--- config.mk ---
export PLATFORM = ihp-sg13g2
export DESIGN_NAME = cordic_rotate
export DESIGN_NICKNAME = d
export VERILOG_FILES = /design/src/rtl/cordic_pkg.sv /design/src/rtl/cordic_atan_lut.sv /design/src/rtl/cordic_rotate.sv
export SDC_FILE = /design/constraint.sdc
export NUM_CORES = 1
export LEC_CHECK = 0
export BUFFER_PORTS_ARGS = -buffer_cell sg13g2_buf_2
export CORE_MARGIN = 24
export CORE_UTILIZATION = 60
export DETAILED_ROUTE_END_ITERATION = 8
export PLACE_DENSITY = 0.77
export SKIP_LAST_GASP = 1
export SLEW_MARGIN = 20
export SYNTH_ARGS = -nofsm -noshare
export SYNTH_HDL_FRONTEND = slang
export SYNTH_HIERARCHICAL = 1
export SYNTH_SLANG_ARGS = --single-unit
--- constraint.sdc ---
create_clock -name clk -period 3.6 [get_ports clk]
set_input_delay 0.36 -clock clk [delete_from_list [all_inputs] [get_ports clk]]
set_output_delay 0.36 -clock clk [all_outputs]
set_load 0.02 [all_outputs]
--- src/rtl/cordic_pkg.sv ---
// cordic_pkg
//   Shared definitions for the rotation-mode CORDIC engine and its
//   arctangent ROM: datapath widths, gain pre-compensation constant,
//   FSM state type and the fixed-point to output conversion helper.
//
//   Build option: CORDIC_ROUND_EN
//     defined   -> output conversion rounds half up (adds half an LSB
//                  before dropping the fraction bits)
//     undefined -> output conversion truncates toward minus infinity
//   Saturation to [-127, +127] applies in both builds.
package cordic_pkg;

  localparam int ANGLE_W   = 10;  // integer degrees, 0..359 legal
  localparam int MAG_W     = 7;   // unsigned magnitude
  localparam int Z_W       = 16;  // residual angle, signed degrees Q9.6
  localparam int Z_FRAC    = 6;
  localparam int XY_W      = 14;  // x/y accumulators, signed Q9.4
  localparam int XY_FRAC   = 4;
  localparam int OUT_W     = 8;   // signed integer outputs
  localparam int CNT_W     = 4;   // micro-rotation index
  localparam int GAIN_COMP = 155; // 155/256 ~= 1/1.6468 (CORDIC gain)

  typedef enum logic [1:0] {
    ST_IDLE,
    ST_INIT,
    ST_ITER,
    ST_DONE
  } state_t;

  // Q9.4 accumulator -> signed integer, clamped symmetric so -128 never
  // appears on the output.
  function automatic logic signed [OUT_W-1:0] xy_to_out(
    input logic signed [XY_W-1:0] v
  );
    logic signed [XY_W:0] ext;
    logic signed [XY_W:0] ext_sh;
    ext = {v[XY_W-1], v};
`ifdef CORDIC_ROUND_EN
    ext = ext + (XY_W+1)'(signed'(1 <<< (XY_FRAC - 1)));
`else
    ext = ext;
`endif
    ext_sh = ext >>> XY_FRAC;
    if (ext_sh > (XY_W+1)'(signed'(127))) begin
      return OUT_W'(signed'(127));
    end else if (ext_sh < (XY_W+1)'(signed'(-127))) begin
      return OUT_W'(signed'(-127));
    end else begin
      return ext_sh[OUT_W-1:0];
    end
  endfunction

endpackage

--- src/rtl/cordic_atan_lut.sv ---
// cordic_atan_lut
//   Combinational arctangent ROM shared by the rotation and vectoring
//   CORDIC engines. Entry i holds atan(2^-i) in degrees, Q9.6, rounded
//   to nearest.
//
//   Ports:
//     idx   in  4   micro-rotation index
//     atan  out 16  atan(2^-idx), unsigned degrees Q9.6
module cordic_atan_lut
  import cordic_pkg::*;
(
  input  logic [CNT_W-1:0] idx,
  output logic [Z_W-1:0]   atan
);

  always_comb begin
    atan = '0;
    case (idx)
      4'd0:    atan = 16'd2880;
      4'd1:    atan = 16'd1700;
      4'd2:    atan = 16'd898;
      4'd3:    atan = 16'd456;
      4'd4:    atan = 16'd229;
      4'd5:    atan = 16'd115;
      4'd6:    atan = 16'd57;
      4'd7:    atan = 16'd29;
      4'd8:    atan = 16'd14;
      4'd9:    atan = 16'd7;
      4'd10:   atan = 16'd4;
      4'd11:   atan = 16'd2;
      4'd12:   atan = 16'd1;
      default: atan = 16'd0;  // below Q9.6 resolution from here on
    endcase
  end

endmodule

--- src/rtl/cordic_rotate.sv ---
// cordic_rotate
//   Rotation-mode CORDIC: converts (magnitude, integer-degree angle) into
//   (r*cos, r*sin), one micro-rotation per clock. Latency from the start
//   sampling edge to result_vld is ITERATIONS+2 cycles.
//
//   Build option: CORDIC_ROUND_EN (see cordic_pkg) selects round-half-up
//   instead of truncation on the outputs.
//
//   Parameters:
//     ITERATIONS  number of micro-rotations, 4..16
//   Ports:
//     clk         in   1   clock
//     rst_n       in   1   asynchronous active-low reset
//     start       in   1   request, sampled only while idle
//     angle_in    in   10  unsigned degrees, 0..359 legal
//     mag_in      in   7   unsigned magnitude
//     busy        out  1   request in flight
//     result_vld  out  1   one-cycle pulse, x_out/y_out updated
//     x_out       out  8   signed r*cos(theta), held until next result
//     y_out       out  8   signed r*sin(theta), held until next result
//     err         out  1   one-cycle pulse for a start with angle >= 360
//
//   state | meaning
//   IDLE  | waiting for start; operands captured on a legal request
//   INIT  | gain pre-compensation and quadrant fold into +/-90 degrees
//   ITER  | one micro-rotation per cycle, index 0..ITERATIONS-1
//   DONE  | convert/saturate accumulators into the output registers
module cordic_rotate
  import cordic_pkg::*;
#(
  parameter int ITERATIONS = 12
) (
  input  logic                     clk,
  input  logic                     rst_n,
  input  logic                     start,
  input  logic [ANGLE_W-1:0]       angle_in,
  input  logic [MAG_W-1:0]         mag_in,
  output logic                     busy,
  output logic                     result_vld,
  output logic signed [OUT_W-1:0]  x_out,
  output logic signed [OUT_W-1:0]  y_out,
  output logic                     err
);

  state_t state, state_next;

  logic [ANGLE_W-1:0]     angle_q;
  logic [MAG_W-1:0]       mag_q;
  logic signed [XY_W-1:0] x, y;
  logic signed [Z_W-1:0]  z;
  logic [CNT_W-1:0]       iter;

  logic                   angle_ok;
  logic                   last_iter;
  logic [14:0]            gain_prod;
  logic signed [XY_W-1:0] x_mag;
  logic signed [XY_W-1:0] x0;
  logic signed [Z_W-1:0]  z_deg;
  logic signed [Z_W-1:0]  z0;
  logic [Z_W-1:0]         atan;
  logic signed [XY_W-1:0] x_sh, y_sh;
  logic signed [XY_W-1:0] x_nxt, y_nxt;
  logic signed [Z_W-1:0]  z_nxt;

  assign angle_ok  = (angle_in < ANGLE_W'(360));
  assign last_iter = (iter == CNT_W'(ITERATIONS - 1));
  assign busy      = (state != ST_IDLE);

  // FSM state register
  always_ff @(posedge clk or negedge rst_n) begin
    if (!rst_n) begin
      state <= ST_IDLE;
    end else begin
      state <= state_next;
    end
  end

  // FSM next state
  always_comb begin
    state_next = state;
    case (state)
      ST_IDLE: if (start && angle_ok) state_next = ST_INIT;
      ST_INIT: state_next = ST_ITER;
      ST_ITER: if (last_iter) state_next = ST_DONE;
      ST_DONE: state_next = ST_IDLE;
      default: state_next = ST_IDLE;
    endcase
  end

  // Initial vector: magnitude pre-scaled by 1/K so the rotation gain
  // cancels; angles outside +/-90 are folded by negating x and
  // offsetting z by 180 (or wrapping by 360 in the fourth quadrant).
  always_comb begin
    gain_prod = 15'(mag_q) * 15'(GAIN_COMP);
    x_mag     = XY_W'(gain_prod >> (8 - XY_FRAC));
    x0        = x_mag;
    z_deg     = Z_W'(angle_q);
    if (angle_q < ANGLE_W'(90)) begin
      x0    = x_mag;
      z_deg = Z_W'(angle_q);
    end else if (angle_q < ANGLE_W'(270)) begin
      x0    = -x_mag;
      z_deg = Z_W'(angle_q) - Z_W'(180);
    end else begin
      x0    = x_mag;
      z_deg = Z_W'(angle_q) - Z_W'(360);
    end
    z0 = z_deg <<< Z_FRAC;
  end

  cordic_atan_lut u_atan_lut (
    .idx  (iter),
    .atan (atan)
  );

  // One micro-rotation, direction chosen to drive z toward zero.
  always_comb begin
    x_sh = x >>> iter;
    y_sh = y >>> iter;
    if (!z[Z_W-1]) begin
      x_nxt = x - y_sh;
      y_nxt = y + x_sh;
      z_nxt = z - $signed(atan);
    end else begin
      x_nxt = x + y_sh;
      y_nxt = y - x_sh;
      z_nxt = z + $signed(atan);
    end
  end

  // Datapath and output registers
  always_ff @(posedge clk or negedge rst_n) begin
    if (!rst_n) begin
      angle_q    <= '0;
      mag_q      <= '0;
      x          <= '0;
      y          <= '0;
      z          <= '0;
      iter       <= '0;
      result_vld <= 1'b0;
      err        <= 1'b0;
      x_out      <= '0;
      y_out      <= '0;
    end else begin
      result_vld <= 1'b0;
      err        <= 1'b0;
      case (state)
        ST_IDLE: begin
          if (start) begin
            if (angle_ok) begin
              angle_q <= angle_in;
              mag_q   <= mag_in;
            end else begin
              err <= 1'b1;
            end
          end
        end
        ST_INIT: begin
          x    <= x0;
          y    <= '0;
          z    <= z0;
          iter <= '0;
        end
        ST_ITER: begin
          x    <= x_nxt;
          y    <= y_nxt;
          z    <= z_nxt;
          iter <= iter + CNT_W'(1);
        end
        ST_DONE: begin
          x_out      <= xy_to_out(x);
          y_out      <= xy_to_out(y);
          result_vld <= 1'b1;
          iter       <= '0;
        end
        default: ;
      endcase
    end
  end

endmodule

# Yosys cells after proc, flatten, opt, wreduce, memory -nomap -nowiden
# Memory sizes are Yosys's and may differ from the RTL's.
# Cells that the tools add are included.
[word_totals] ff_bits=85 mem_bits_ro=192 inputBits=20 n_memories=1
[memory_table] name="(name not given)" depth=16 word_bits=12 read_ports=1 rd_ports_with_merged_regs=0 write_ports=0 line="cordic_atan_lut.sv:18" source="case (idx)"
[classes] addsub=10 n_mul=1 magnitude_cmp=7 eq_ne=6 n_shift=2 muxes=22 reduce_logical=8
[ops] op="$mux 14" count=4
[ops] op="$pmux 14 s2" count=2
[ops] op="$mux 8" count=4
[ops] op="$pmux 16 s2" count=1
[ops] op="$add 14x14->14" count=2
[ops] op="$sshr 14x4->14" count=2
[ops] op="$sub 14x14->14" count=2
[ops] op="$gt 10x8->1 const B" count=2
[ops] op="$lt 10x8->1 const B" count=2
[ops] op="$lt 10x9->1 const B" count=2
[ops] op="$mux 10" count=2
[ops] op="$add 16x16->16" count=1
[ops] op="$mux 16" count=1
[ops] op="$sub 16x16->16" count=1
[ops] op="$mul 7x8->15 const B" count=1
[ops] op="$neg 11->14" count=1
[ops] op="$lt 10x7->1 const B" count=1
[ops] op="$sub 10x8->10 const B" count=1
[ops] op="$sub 10x9->10 const B" count=1
[ops] op="$pmux 2 s4" count=1
[ops] op="$pmux 4 s2" count=1
[ops] op="$reduce_bool 2->1" count=3
[ops] op="$add 4x1->4 const B" count=1
[ops] op="$eq 2x2->1 const B" count=2
[ops] op="other kinds (10)" count=15

# Depth between registers and ports, before layout
# Gate-level depths: netlist of the first run.
[logic_depth] word_depth=5 ltp_mapped=24 mapped_depth_nobuf=19

# Cells and area by module
# Netlist of the first run, hierarchy kept.
[by_module_without_submodules] module="cordic_rotate" n_inst=1 cells_per_inst=1645 area_per_inst_um2=20094.6
[by_module_without_submodules] module="cordic_atan_lut" n_inst=1 cells_per_inst=41 area_per_inst_um2=448.0

# Worst setup path before layout of the first run
# Ideal clock, no wire load.
[synth_timing] path_kind="reg2reg" start="register iter[0]" end="register y[11]" arrival_ns=2.741 t_required_ns=3.468 setup_slack_ns=0.727 path_stages_with_launch=25 path_buffers=8 period_less_slack_ns=2.873 path_cell_list="dfrbpq_1 > buf_8 > buf_16 > buf_8 > buf_8 > buf_8 > mux2_1 > mux2_2 > a221oi_1 > buf_2 > nor3_1 > nand3_1 > nand4_1 > nor4_1 > a21o_1 > a21o_1 > buf_4 > nand2_1 > a221oi_1 > o21ai_1 > buf_2 > o21ai_1 > nand2_1 > mux2_1 > nand4_1"
[synth_via] elab_chain_len=4 word_cells_on_any_way=5 cone_classes="add/sub (2); shift (1); mux (2)"
[synth_lines] item="start, declared" line="cordic_rotate.sv:51" source="logic [CNT_W-1:0] iter;"
[synth_lines] item="start signal, assigned" line="cordic_rotate.sv:168" source="iter <= iter + CNT_W'(1);"
[synth_lines] item="$sshr 14x4->14 (*)" line="cordic_rotate.sv:118" source="x_sh = x >>> iter;"
[synth_lines] item="$add 14x14->14 / $sub 14x14->14 (equally long branches)" line="cordic_rotate.sv:122, cordic_rotate.sv:126"
[synth_lines] item="$mux 14 (*)" line="cordic_rotate.sv:120" source="if (!z[Z_W-1]) begin"
[synth_lines] item="$pmux 14 s2 (*)" line="cordic_rotate.sv:147" source="case (state)"
[synth_lines] item="end signal, assigned" line="cordic_rotate.sv:166" source="y <= y_nxt;"
[synth_lines] item="end, declared" line="cordic_rotate.sv:49" source="logic signed [XY_W-1:0] x, y;"
# Mark *: on every way between the ends. The rest lies on a longest branch, timed or not.
# A chain may end at the register's enable or synchronous reset.

# Final worst setup path of the first run
# Ends and elaborated chain as after synthesis.

==> results.py, run 1 <==
metrics = {
    "drt": {
        "first_pass_iters": 4,
        "dr.first_iter.drc_count": 771,
        "drcViolationCount": 0,
        "detail_route.wl_per_cell_microns": 24.8,
        "vias": 11801,
        "viasPerCell": 6.88,
        "drtAntennaViolNets": 0,
        "wl_metal3_mm": 18.9,
        "routed.top_layer": "Metal5",
        "metal2_length_mm": 20.8,
        "wl_metal4_mm": 2.76,
        "wl_mm": 42.5,
    },
    "outcome": {
        "outcome": "finished with violations",
        "failed_checks": "fanout limit",
    },
    "cts": {
        "cts_sinks": 85,
        "numCtsBuffers": 17,
        "clk-insertion-delay-late_ns": 0.30,
        "root_buffer": "buf_8",
        "cts-htree-levels": 4,
        "path_clk_slew_ns": 0.03,
        "cts.path.max_buffers": 2,
        "cts_tree": "built",
    },
    "cells_and_area": {
        "area_delta_synth_final_pct": 2.62,
        "seq_area_sq_mm": 0.00416,
        "drive_gt1_frac": 0.0536,
        "utilization": 0.629,
        "multi_input_area_sq_mm": 0.0139,
        "fin_nets": 1726,
        "diodes": 0,
        "fillCellCount": 1833,
    },
    "timing": {
        "fin_ws_ns": 0.239,
        "tns_ns": 0,
        "maxSlewViolCount": 0,
        "fin_skew_ns": 0.00708,
        "setup_viol": 0,
        "max_slew_margin": 0.750,
        "drv_fanout": 1,
        "finalHoldViolCount": 0,
        "timing.hold.ws_ns": 0.221,
        "tightest_slew_ns": 0.626,
        "max_freq_mhz": 298,
        "rsz0062_at_grt": "false",
        "fin_crit_ns": 3.36,
        "fin_crit_sh": 0.934,
    },
    "yosys": {
        "postSynthCellCount": 1686,
        "synth_top_area_frac": 0.203,
        "yosys_warnings": 4,
        "yosys.area.top_type": "dfrbpq_1",
        "synth.distinct_cells": 39,
        "syn_area_sq_mm": 0.0205,
        "synth_ff_type": "dfrbpq_1",
        "syn-mean-instance-area_sq_um": 12.2,
        "ys_top_cells_by_count": "o21ai_1, nand2_1, buf_1, nor2_1, a21oi_1",
        "ys_top_cells_by_area": "dfrbpq_1, o21ai_1, mux2_1",
        "seq_area_frac_synth": 0.203,
        "synth_most_common_cell": "o21ai_1",
        "ys_seq_elements": 85,
    },
    "placed_design": {
        "dp_slack_ns": 0.174,
        "gp_congestion": 0.511,
        "port_buffers": 38,
        "hpwl_mm": 33.4,
    },
    "die": {
        "rows": 48,
        "nWellTaps": 0,
        "die_h_microns": 233,
        "core_sq_mm": 0.0335,
        "io_pins": 39,
        "die_x_microns": 233,
        "start_util": 0.613,
        "dieArea_sq_mm": 0.0543,
    },
    "grt": {
        "grt_pass1_wl_mm": 69.5,
        "antenna_found_initial": 0,
        "grt_pass1_vias": 11444,
        "grt_start_max_net_pins": 17,
        "grt_overflow_total": 0,
        "track_usage": 0.104,
    },
    "setup_path": {
        "path_class": "reg2reg",
        "start_kind": "register",
        "critPathMaxFanout": 8,
        "critPathRequiredTime_ns": 3.77,
        "crit_arrival_ns": 3.53,
        "cp-end-kind": "register",
    },
    "job": {
        "cap_violations": 0,
    },
    "min_path": {
        "hp-class": "in2reg",
    },
}
==> state kept, by name, summed over array words and instances (netlist names) <==
signal	count
y_out	8
z	16
iter	4
result_vld	1
x	14
x_out	8
angle_q	10
y	14
state	2
err	1
mag_q	7
==> metrics by stage <==
stage / area (sq um) / instances
global route: 21100 / 1715
detailed placement: 20200 / 1681
floorplan: 20600 / 1689
global placement: 20200 / 1681
CTS: 21000 / 1709
finish: 21100 / 1715
==> cell families after synthesis <==
group / synth area share
other cells: 0.000353
mux: 0.111
flops: 0.203
simple gates: 0.295
compound gates: 0.188
buf+inv: 0.120
xor+xnor: 0.0827
==> worst max-delay path: stages (launching register included) <==
cell and delay (ns):
dfrbpq_1 0.26, buf_8 0.13, buf_2 0.18, mux4_1 0.27, mux2_1 0.13, mux2_1 0.21
a21o_1 0.21, nor3_1 0.27, nand4_1 0.17, nand4_1 0.09, and4_1 0.14, a21o_1 0.18
nand2_1 0.08, a221oi_1 0.16, o21ai_1 0.20, o21ai_1 0.18, nand2_1 0.12, mux2_1 0.15
nand4_1 0.10
==> final cells by class <==
class,instances,area share
multi-input combinational,1298,0.661
sequential,85,0.198
timing repair buffer,226,0.0827
clock buffer,17,0.0355
inverter,74,0.0193
clock inverter,11,0.00284
tie,4,0.00138
==> cell usage in the layout, fill, tap and decap left out, drive strengths merged, types with 41 or more instances in the layout <==
cell type and count:
a21oi 108, a22oi 48, and2 41, buf 243
dfrbpq 85, inv 85, mux2 73, nand2 174
nand3 68, nor2 164, nor3 72, o21ai 176
xnor2 77
==> final timing paths <==
kind / end / from / slack [ns] / cells after the start
worst max-delay path: y[11] / iter[0] / 0.24 / 18
worst min-delay path: err / start / 0.22 / 3
worst max register to register: y[11] / iter[0] / 0.24 / 18
worst min register to register: x_out[3] / x_out[3] / 0.30 / 2
max in group asynchronous: iter[3] / rst_n / 2.37 / 4
min in group asynchronous: z[9] / rst_n / 0.32 / 1
==> timing repair <==
action                                  CTS  global route
setup buffers                             0             6
hold endpoints to repair                  0             0
endpoints found under the setup margin    0             6
hold buffers                              0             0
resized for setup                         0             3
==> per-layer routing <==
metal	vias up	track usage
Metal1	5882	-
Metal2	5407	0.254
Metal3	502	0.166
Metal4	10	0.00392
Metal5	-	0
Power of run 1 is left out: the tool's default activity adds up to more than one toggle a clock period on the data nets, which glitch-free logic cannot reach.
==> inputs of run 2 (changes only) <==
--- a/config.mk
+++ b/config.mk
@@ -10,6 +10,7 @@
 export CORE_UTILIZATION = 60
 export DETAILED_ROUTE_END_ITERATION = 8
 export PLACE_DENSITY = 0.77
+export REMOVE_ABC_BUFFERS = 1
 export SKIP_LAST_GASP = 1
 export SLEW_MARGIN = 20
 export SYNTH_ARGS = -nofsm -noshare
==> run 2 against run 1 <==
Net effect:
- the flow still finishes with violations (fanout limit)
- sequential share of layout area is essentially flat
- core utilization is 0.10 points lower
- count of clock-buffer cells in the layout is the same
- fmax decreased by 0.84%
- via count shrank 1.0%
==> results.py, run 2 (synthesis results as in run 1) <==
metrics = {
    "timing": {
        "fin_crit_sh": 0.942,
        "fin_skew_ns": 0.0118,
        "fin_crit_ns": 3.39,
        "maxSlewViolCount": 0,
        "finalHoldViolCount": 0,
        "setup_viol": 0,
        "max_freq_mhz": 295,
        "timing.hold.ws_ns": 0.224,
        "drv_fanout": 1,
        "tightest_slew_ns": 0.622,
        "max_slew_margin": 0.752,
    },
    "setup_path": {
        "critPathRequiredTime_ns": 3.77,
        "crit_arrival_ns": 3.56,
        "path_class": "reg2reg",
        "cp-end-kind": "register",
        "start_kind": "register",
        "critPathMaxFanout": 8,
    },
    "cells_and_area": {
        "seq_area_sq_mm": 0.00416,
        "multi_input_area_sq_mm": 0.0139,
        "top_register": "z",
        "layoutNonFillerInstCount": 1709,
        "top_regs": "z (16), x (14), y (14)",
        "mostFrequentLayoutCell": "o21ai_1",
        "largest_reg_flops": 16,
        "drive_gt1_frac": 0.0544,
        "diodes": 0,
        "area_delta_synth_final_pct": 2.46,
        "final_cell_mix": "o21ai_1, nand2_1, buf_1",
        "utilization": 0.628,
        "fin_nets": 1720,
        "fillCellCount": 1857,
    },
    "drt": {
        "vias": 11679,
        "viasPerCell": 6.83,
        "dr.first_iter.drc_count": 939,
        "wl_mm": 41.6,
        "detail_route.wl_per_cell_microns": 24.4,
        "first_pass_iters": 5,
        "drtAntennaViolNets": 0,
        "drcViolationCount": 0,
    },
    "cts": {
        "numCtsBuffers": 17,
        "cts_tree": "built",
        "cts-htree-levels": 4,
        "cts.path.max_buffers": 2,
        "root_buffer": "buf_8",
        "cts_sinks": 85,
        "path_clk_slew_ns": 0.03,
        "clk-insertion-delay-late_ns": 0.30,
        "ctsHoldBuffers": 0,
    },
    "die": {
        "die_x_microns": 233,
        "die_h_microns": 233,
        "nWellTaps": 0,
        "dieArea_sq_mm": 0.0543,
        "start_util": 0.613,
        "io_pins": 39,
        "rows": 48,
        "core_sq_mm": 0.0335,
    },
    "placed_design": {
        "place_inst": 1675,
        "gp_congestion": 0.523,
        "hpwl_mm": 32.7,
        "port_buffers": 38,
    },
    "outcome": {
        "failed_checks": "fanout limit",
        "outcome": "finished with violations",
    },
    "job": {
        "cap_violations": 0,
    },
    "grt": {
        "grt_pass1_vias": 10875,
        "track_usage": 0.0997,
        "grt_overflow_total": 0,
        "antenna_found_initial": 0,
        "grt_pass1_wl_mm": 67.2,
        "grt_start_max_net_pins": 17,
    },
    "min_path": {
        "hp-class": "in2reg",
    },
}
[run 2: metal layers]
layer | routed length [microns] | GRT usage
Metal2 | 21200 | 0.260
Metal3 | 17600 | 0.150
Metal4 | 2770 | 0.00176
Metal5 | 41 | 0
[run 2: final cells by class]
cell class,count,area share
clock buffer,17,0.0356
clock inverter,11,0.00284
inverter,74,0.0193
multi-input combinational,1298,0.661
sequential,85,0.198
tie,4,0.00138
timing repair buffer,220,0.0820
[run 2: worst max-delay path: stages (launching register included)]
cell and delay [ns]:
dfrbpq_1 0.24, buf_1 0.18, buf_1 0.24, mux4_1 0.21, a21o_1 0.13, mux2_1 0.21, a21o_1 0.20, nor3_1 0.23
buf_1 0.16, a21o_1 0.09, nand4_1 0.12, a21o_1 0.14, a21o_1 0.17, a21oi_2 0.12, a221oi_1 0.06, o21ai_1 0.32
a221oi_1 0.11, nor2_2 0.13, mux2_1 0.18, nand4_1 0.04
[run 2: final timing paths]
check	cells after the start	start	slack [ns]	to
max in group asynchronous	4	rst_n	2.48	x_out[0]
min in group asynchronous	1	rst_n	0.33	z[8]
hold reg to reg	2	x_out[5]	0.30	x_out[5]
setup reg to reg	19	iter[1]	0.21	y[13]
setup / recovery	19	iter[1]	0.21	y[13]
hold / removal	3	start	0.22	err
[run 2: per-stage QoR]
stage	instance area [sq um]	TNS [ns]	setup WS [ns]
3_5_place_dp	20200	0	0.269
3_3_place_gp	20200	0	0.352
2_1_floorplan	18500	-0.982	-0.190
4_1_cts	21000	0	0.233
6_report	21000	0	0.210
5_1_grt	21000	-0.00280	-0.00280
[run 2: what timing repair did]
item / 4_1_cts / 5_1_grt
endpoints found under the setup margin: 0 / 5
setup buffers: 0 / 6
gates resized for setup: 0 / 3
Power of run 2 is left out for the same reason.
